--- src/rtl/calc_sequencer.sv ---
// Keypad calculator sequencer: collects two decimal operands and an operator, then hands them to an arithmetic unit.
// Define CALC_CHAIN_EN to add the result port and chain each result into operand 1 of the next calculation.
module calc_sequencer (
    input  logic        clk,
    input  logic        rst_n,
    input  logic        key_valid,
    input  logic [3:0]  key_code,
    input  logic        busy_a,
    input  logic        busy_p,
    output logic        key_ready,
    output logic [26:0] data1,
    output logic [26:0] data2,
    output logic [2:0]  arith,
    output logic        en,
    output logic        ovf
`ifdef CALC_CHAIN_EN
    ,
    input  logic [26:0] result
`endif
);

    typedef enum logic [2:0] {OP1, OP2, ISSUE, WAIT_HI, WAIT_LO} state_t;

    state_t      state, state_n;
    logic [26:0] data1_n, data2_n;
    logic [2:0]  arith_n;
    logic        ovf_n;
    logic [3:0]  cnt1, cnt1_n, cnt2, cnt2_n;
    logic [3:0]  tmo, tmo_n;
    logic        wait_op, wait_op_n;
    logic        accept, is_digit, is_op, is_equals, is_clear;
    logic [2:0]  op_code;
    logic [26:0] digit;

    // key_ready is forced low while reset is held even though state already reads OP1
    assign key_ready = rst_n && (state == OP1 || state == OP2) && !busy_a && !busy_p;
    assign accept    = key_valid && key_ready;
    assign en        = (state == ISSUE);
    assign is_digit  = (key_code <= 4'd9);
    assign is_op     = (key_code >= 4'd10) && (key_code <= 4'd13);
    assign is_equals = (key_code == 4'd14);
    assign is_clear  = (key_code == 4'd15);
    assign digit     = {23'd0, key_code};

    always_comb begin
        case (key_code)
            4'd10:   op_code = 3'b000;
            4'd11:   op_code = 3'b001;
            4'd12:   op_code = 3'b010;
            default: op_code = 3'b011;
        endcase
    end

    always_comb begin
        state_n   = state;
        data1_n   = data1;
        data2_n   = data2;
        arith_n   = arith;
        ovf_n     = ovf;
        cnt1_n    = cnt1;
        cnt2_n    = cnt2;
        tmo_n     = tmo;
        wait_op_n = wait_op;
        if (accept && is_clear) begin
            state_n   = OP1;
            data1_n   = '0;
            data2_n   = '0;
            arith_n   = '0;
            ovf_n     = 1'b0;
            cnt1_n    = '0;
            cnt2_n    = '0;
            wait_op_n = 1'b0;
        end else begin
            case (state)
                OP1: if (accept) begin
                    if (is_digit) begin
                        if (cnt1 == 4'd8) ovf_n = 1'b1;
                        else begin
                            data1_n = data1 * 27'd10 + digit;
                            cnt1_n  = cnt1 + 4'd1;
                        end
                    end else if (is_op) begin
                        arith_n = op_code;
                        state_n = OP2;
                    end
                end
                OP2: if (accept) begin
                    // A chained result sits in data1 until an operator arrives; digits and equals are ignored
                    if (wait_op) begin
                        if (is_op) begin
                            arith_n   = op_code;
                            wait_op_n = 1'b0;
                        end
                    end else if (is_digit) begin
                        if (cnt2 == 4'd8) ovf_n = 1'b1;
                        else begin
                            data2_n = data2 * 27'd10 + digit;
                            cnt2_n  = cnt2 + 4'd1;
                        end
                    end else if (is_op) begin
                        if (cnt2 == 4'd0) arith_n = op_code;
                    end else if (is_equals) begin
                        state_n = ISSUE;
                    end
                end
                ISSUE: begin
                    state_n = WAIT_HI;
                    tmo_n   = '0;
                end
                WAIT_HI: begin
                    if (busy_a || tmo == 4'd15) state_n = WAIT_LO;
                    else tmo_n = tmo + 4'd1;
                end
                WAIT_LO: if (!busy_a && !busy_p) begin
                    data2_n = '0;
                    arith_n = '0;
                    cnt1_n  = '0;
                    cnt2_n  = '0;
`ifdef CALC_CHAIN_EN
                    data1_n   = result;
                    wait_op_n = 1'b1;
                    state_n   = OP2;
`else
                    data1_n = '0;
                    state_n = OP1;
`endif
                end
                default: state_n = OP1;
            endcase
        end
    end

    always_ff @(posedge clk or negedge rst_n) begin
        if (!rst_n) begin
            state   <= OP1;
            data1   <= '0;
            data2   <= '0;
            arith   <= '0;
            ovf     <= 1'b0;
            cnt1    <= '0;
            cnt2    <= '0;
            tmo     <= '0;
            wait_op <= 1'b0;
        end else begin
            state   <= state_n;
            data1   <= data1_n;
            data2   <= data2_n;
            arith   <= arith_n;
            ovf     <= ovf_n;
            cnt1    <= cnt1_n;
            cnt2    <= cnt2_n;
            tmo     <= tmo_n;
            wait_op <= wait_op_n;
        end
    end

endmodule
--- config.mk ---
export PLATFORM = ihp-sg13g2
export DESIGN_NAME = calc_sequencer
export DESIGN_NICKNAME = d
export VERILOG_FILES = /design/src/rtl/calc_sequencer.sv
export SDC_FILE = /design/constraint.sdc
export NUM_CORES = 1
export LEC_CHECK = 0
export ABC_CLOCK_PERIOD_IN_PS = 2900
export BUFFER_PORTS_ARGS = -buffer_cell sg13g2_buf_2
export CAP_MARGIN = 20
export CORE_AREA = 22 22 220 223
export DETAILED_ROUTE_END_ITERATION = 16
export DIE_AREA = 0 0 242 245
export GPL_ROUTABILITY_DRIVEN = 0
export PLACE_DENSITY = 0.68
export SYNTH_ARGS = -nofsm -noshare
export SYNTH_HDL_FRONTEND = slang
export SYNTH_SLANG_ARGS = --single-unit
--- constraint.sdc ---
create_clock -name clk -period 2.9 [get_ports clk]
set_input_delay 0.145 -clock clk [delete_from_list [all_inputs] [get_ports clk]]
set_output_delay 0.145 -clock clk [all_outputs]
set_load 0.005 [all_outputs]
==> results of run 1 <==
==> area by class of cell <==
cell class | count | area, um^2
Sequential cell | 74 | 3630
Multi-Input combinational cell | 1186 | 12100
Fill cell | 2467 | 20000
Inverter | 63 | 343
Clock inverter | 6 | 32.7
Timing Repair Buffer | 251 | 2020
Clock buffer | 17 | 749
==> layer usage <==
layer / part of all wire / track usage
Metal5: 0.00013 / 0
Metal4: 0.046 / 0.00167
Metal3: 0.45 / 0.131
Metal2: 0.51 / 0.204
==> kinds of logic after synthesis <==
group,count (synthesis),share of synthesized area
DFF,74,0.208
AOI/OAI and AO/OA,386,0.222
and+or+nand+nor,621,0.321
muxes,12,0.0125
buffers and inverters,208,0.0983
xor gates and xnor gates,167,0.139
==> power by group through the flow <==
stage,combinational (uW),clock (uW),sequential [uW]
2_1_floorplan,2300,0,1730
3_3_place_gp,2860,0,1840
3_5_place_dp,2890,0,1840
4_1_cts,2910,1200,1830
5_1_grt,3240,1250,1850
6_report,2930,1190,1830
==> timing repair <==
action                                  in CTS  in global routing
hold endpoints to repair                     0                  0
gates resized for setup                      0                  3
hold buffers                                 0                  0
setup buffers                                0                  8
endpoints found under the setup margin       0                 10
==> path summary, 6_finish.rpt <==
| kind | start | end | slack (ns) | cells after the start |
|---|---|---|---|---|
| worst min register to register | arith[2] | arith[2] | 0.29 | 1 |
| max in group asynchronous | rst_n | data2[18] | 1.70 | 6 |
| worst max-delay path | data2[5] | data2[24] | 0.17 | 14 |
| worst max register to register | data2[5] | data2[24] | 0.17 | 14 |
| min in group clk | busy_a | tmo[2] | 0.10 | 4 |
| worst min-delay path | rst_n | tmo[3] | 0.06 | 1 |
==> synthesized netlist by cell type (13+ instances only) <==
cell type,instances,share of area
nand2_1,160,0.067
inv_1,63,0.020
or2_1,30,0.016
dfrbpq_1,74,0.21
nand3_1,42,0.022
nand3b_1,16,0.012
a21o_1,32,0.023
nand4_1,24,0.015
a221oi_1,37,0.031
nor2_1,105,0.044
nor4_1,26,0.016
a22oi_1,26,0.016
o21ai_1,196,0.10
buf_4,13,0.011
buf_1,99,0.041
or3_1,15,0.011
a21oi_1,94,0.049
and3_1,15,0.011
buf_2,26,0.014
xnor2_1,118,0.098
and2_1,34,0.018
xor2_1,49,0.041
nor2b_1,30,0.016
and4_1,16,0.013
nor3_1,48,0.025
nand2b_1,42,0.022
==> sequential cells by signal, summed over array words and instances, names as in the netlist, 3 cells and up <==
name	count
data1	27
data2	27
cnt1	4
cnt2	4
tmo	4
arith	3
state	3
==> stage by stage <==
stage               instances  cell area [um^2]  hold slack, ns  TNS, ns   util
global placement         1566             18000           0.265        0  0.464
finish                   1597             18900          0.0584        0  0.487
detailed placement       1566             18000           0.268        0  0.464
global route             1597             18900          0.0446  -0.0160  0.487
floorplan                1468             17500           0.242        0      -
CTS                      1589             18800          0.0469        0  0.484
==> critical path, cell delays in order, from the launching register on <==
cell and delay (ns):
dfrbpq_1 0.20, buf_1 0.17, inv_1 0.19, nor4_1 0.21, a21oi_1 0.16, and4_1 0.13
nor4_1 0.33, nand4_1 0.18, buf_2 0.12, nor3_1 0.16, and3_1 0.19, nand3b_1 0.16
nor3_1 0.21, xnor2_1 0.14, o21ai_1 0.07
==> flow_metrics.py, run 1 <==
metrics = {
    "status": {
        "status": "finished, violations left",
        "violations": "max-fanout violations",
    },
    "sta": {
        "min_period_ns": 2.73,
        "hold_viol": 0,
        "drv_fanout": 1,
        "fin_skew_ns": 0.00486,
        "maxSlewViolCount": 0,
        "fmax_mhz": 366,
        "tightest_slew_ns": 0.495,
        "setup_violations": 0,
        "slew_headroom": 0.803,
        "fin_crit_sh": 0.943,
        "worst_slack_ns": 0.167,
    },
    "grt": {
        "antenna_found_initial": 0,
        "grt_pass1_vias": 10100,
        "grt_pass1_wl_um": 60600,
        "grt_max_degree": 17,
        "grt-ovfl-total": 0,
        "grt_use_total": 0.0824,
    },
    "cts": {
        "cts.sinks": 74,
        "clockBufferDepth": 2,
        "cts_buffers": 17,
        "clk_pin_slew_ns": 0.03,
        "cts_tree": "built",
        "clkLatencyLatePin_ns": 0.30,
        "cts-root-buf": "buf_8",
        "htreeDepth": 4,
    },
    "critical_path": {
        "path_class": "register to register",
        "cp.required_ns": 3.07,
        "arrival_ns": 2.91,
        "end_kind": "register",
        "critPathMaxFanout": 8,
        "startpoint_type": "register",
    },
    "synth": {
        "yosys_warnings": 1,
        "syn-cell-area_um2": 17500,
        "synth-main-ff-cell": "dfrbpq_1",
        "synth_cell_types": 35,
        "synth_cells": 1468,
        "syn-num-nets": 1477,
        "yosysSeqAreaShare": 0.208,
        "synth_seq_cells": 74,
        "synth.avg_cell_area_um2": 11.9,
    },
    "drt": {
        "wl_metal2_um": 19100,
        "vias": 10400,
        "wire_per_inst_um": 23.6,
        "wl_metal3_um": 16800,
        "dr.pass1.iters": 4,
        "wl_metal4_um": 1720,
        "drt-total-wl_um": 37600,
        "drc": 0,
        "ant_nets": 0,
        "vias_per_cell": 6.54,
        "drt_iter0_markers": 663,
    },
    "final_layout": {
        "layout_common_cells": "o21ai_1, buf_1, nand2_1",
        "area_growth_syn_to_layout_pct": 8.36,
        "num_antenna_cells": 0,
        "final_common_cell": "o21ai_1",
        "drive_above_1_share": 0.0733,
        "final_nets": 1602,
    },
    "flow_run": {
        "max_cap_violations": 0,
    },
    "hold_path": {
        "hold_class": "input pin to asynchronous set/reset pin",
    },
    "die": {
        "coreArea_um2": 38900,
        "initial_core_util": 0.449,
        "design.die.area_um2": 59300,
        "die_y_um": 245,
        "rows": 52,
        "die_w_um": 242,
        "taps": 0,
        "io_pins": 69,
    },
    "power_and_ir_drop": {
        "p_leak_uw": 1.31,
        "seqPwrFrac": 0.308,
        "ir_drop_uv": 9320,
        "p_clk_frac": 0.200,
        "power.internal_uw": 3700,
        "powerDensity_nw_per_um2": 314,
        "p_comb_frac": 0.492,
        "power_uw": 5950,
        "power.switching_uw": 2240,
        "switching_share": 0.377,
    },
    "placed_design": {
        "hpwlAfterDp_um": 30200,
        "pre_cts_ws_ns": 0.0688,
        "portBuffers": 68,
    },
}
Note: power is estimated with default switching activity, not from simulation.
==> run 2: changes to the inputs <==
==> constraint.sdc (replaced) <==
create_clock -name clk -period 2.9 [get_ports clk]
set_input_delay 0.87 -clock clk [delete_from_list [all_inputs] [get_ports clk]]
set_output_delay 0.87 -clock clk [all_outputs]
set_load 0.005 [all_outputs]
==> flow_metrics.py, run 2 (synthesized netlist as in run 1, its figures left out) <==
metrics = {
    "status": {
        "status": "finished, violations left",
        "violations": "max-fanout violations",
    },
    "final_layout": {
        "layout_common_cells": "o21ai_1, buf_1, nand2_1",
        "drive_above_1_share": 0.0700,
        "num_antenna_cells": 0,
        "final_common_cell": "o21ai_1",
        "top_regs": "data1: 27 flops, data2: 27 flops",
        "area_growth_syn_to_layout_pct": 8.19,
        "fin_area_um2": 18900,
        "final_nets": 1605,
    },
    "die": {
        "rows": 52,
        "design.die.area_um2": 59300,
        "initial_core_util": 0.449,
        "die_y_um": 245,
        "coreArea_um2": 38900,
        "die_w_um": 242,
        "taps": 0,
        "io_pins": 69,
    },
    "drt": {
        "drt-total-wl_um": 37400,
        "vias_per_cell": 6.41,
        "dr.pass1.iters": 5,
        "vias": 10300,
        "wl_metal4_um": 1060,
        "drc": 0,
        "drt_iter0_markers": 603,
        "ant_nets": 0,
        "wl_metal2_um": 19100,
        "wl_metal3_um": 17200,
        "wire_per_inst_um": 23.3,
    },
    "flow_run": {
        "max_cap_violations": 0,
    },
    "sta": {
        "maxSlewViolCount": 0,
        "slew_headroom": 0.853,
        "tightest_slew_ns": 0.369,
        "min_period_ns": 2.71,
        "fmax_mhz": 369,
        "hold_viol": 0,
        "drv_fanout": 1,
        "setup_tns_ns": 0,
        "fin_skew_ns": 0.00462,
        "fin_crit_sh": 0.935,
        "setup_violations": 0,
    },
    "critical_path": {
        "startpoint_type": "register",
        "arrival_ns": 2.88,
        "critPathMaxFanout": 6,
        "cp.required_ns": 3.07,
        "end_kind": "register",
        "path_class": "register to register",
    },
    "power_and_ir_drop": {
        "power.internal_uw": 3700,
        "switching_share": 0.379,
        "seqPwrFrac": 0.308,
        "power_uw": 5970,
        "ir_drop_uv": 6160,
        "p_comb_frac": 0.494,
        "power.switching_uw": 2260,
        "p_clk_frac": 0.198,
        "powerDensity_nw_per_um2": 316,
        "p_leak_uw": 1.33,
    },
    "grt": {
        "grt_max_degree": 17,
        "grt-ovfl-total": 0,
        "antenna_found_initial": 0,
        "grt_use_total": 0.0821,
        "grt_pass1_wl_um": 60500,
        "grt_pass1_vias": 10000,
    },
    "placed_design": {
        "portBuffers": 68,
        "dpl_cell_area_um2": 18000,
        "hpwlAfterDp_um": 30100,
    },
    "cts": {
        "cts_tree": "built",
        "cts-root-buf": "buf_8",
        "cts_buffers": 17,
        "clk_pin_slew_ns": 0.03,
        "clkLatencyLatePin_ns": 0.29,
        "cts.sinks": 74,
        "htreeDepth": 4,
        "clockBufferDepth": 2,
    },
    "hold_path": {
        "hold_class": "register to register",
    },
}
==> run 2: cell count changes in the layout (fill, tap and decap cells not counted) <==
cell / change
nor2_1: +1
buf_1: +8
nor4_1: -1
buf_2: -1
nor2_2: -1
buf_8: -3
buf_4: -1
nor4_2: +1
==> run 2: per-stage QoR <==
step	setup slack (ns)	std cells	hold WS [ns]	utilization
finish	0.189	1600	0.278	0.486
global route	-0.00586	1600	0.292	0.486
CTS	0.177	1596	0.279	0.484
detailed placement	-0.00899	1573	0.265	0.464
global placement	0.0392	1573	0.266	0.464
floorplan	0.0468	1468	0.263	-
==> run 2: routing by layer <==
| layer | vias up | GRT usage | part of all wire |
|---|---|---|---|
| Metal1 | 5357 | - | - |
| Metal5 | - | 0 | 0 |
| Metal3 | 217 | 0.136 | 0.46 |
| Metal2 | 4677 | 0.198 | 0.51 |
| Metal4 | 0 | 0.000869 | 0.028 |
==> run 2: final cells by class <==
class / count / area (um^2)
multi-input combinational: 1186 / 12100
sequential: 74 / 3630
timing repair buffer: 254 / 1990
clock buffer: 17 / 749
clock inverter: 6 / 32.7
inverter: 63 / 343
fill: 2407 / 20000
==> run 2: path summary, 6_finish.rpt <==
| kind | start | end | slack (ns) | cells past startpoint |
|---|---|---|---|---|
| worst min register to register | arith[2] | arith[2] | 0.28 | 1 |
| max in group asynchronous | rst_n | data1[14] | 1.06 | 5 |
| worst min-delay path | arith[2] | arith[2] | 0.28 | 1 |
| worst max-delay path | data2[5] | data2[26] | 0.19 | 15 |
| min in group asynchronous | rst_n | tmo[2] | 0.83 | 1 |
| worst max register to register | data2[5] | data2[26] | 0.19 | 15 |
==> run 2: power groups by stage <==
stage / clock [uW] / combinational [uW] / sequential (uW)
after floorplan: 0 / 2300 / 1730
after global placement: 0 / 2830 / 1850
after detailed placement: 0 / 2880 / 1850
after CTS: 1200 / 2900 / 1840
after global routing: 1250 / 3270 / 1870
final: 1180 / 2950 / 1840
==> run 2: worst max-delay path, stage by stage (launching register included) <==
cell      delay (ns)
dfrbpq_1        0.22
buf_1           0.14
o21ai_1         0.17
a21oi_1         0.11
nor4_1          0.30
and2_1          0.17
a221oi_1        0.17
buf_1           0.12
buf_1           0.08
nor2_1          0.14
xnor2_1         0.22
nand4_1         0.15
nor2_1          0.23
nand4_1         0.17
xnor2_1         0.13
o21ai_1         0.08
==> run 2: what timing repair did <==
item | CTS | global route
setup buffers | 0 | 4
resized for setup | 0 | 3
endpoints found under the hold margin | 0 | 0
hold buffers | 0 | 0
setup endpoints to repair | 0 | 7
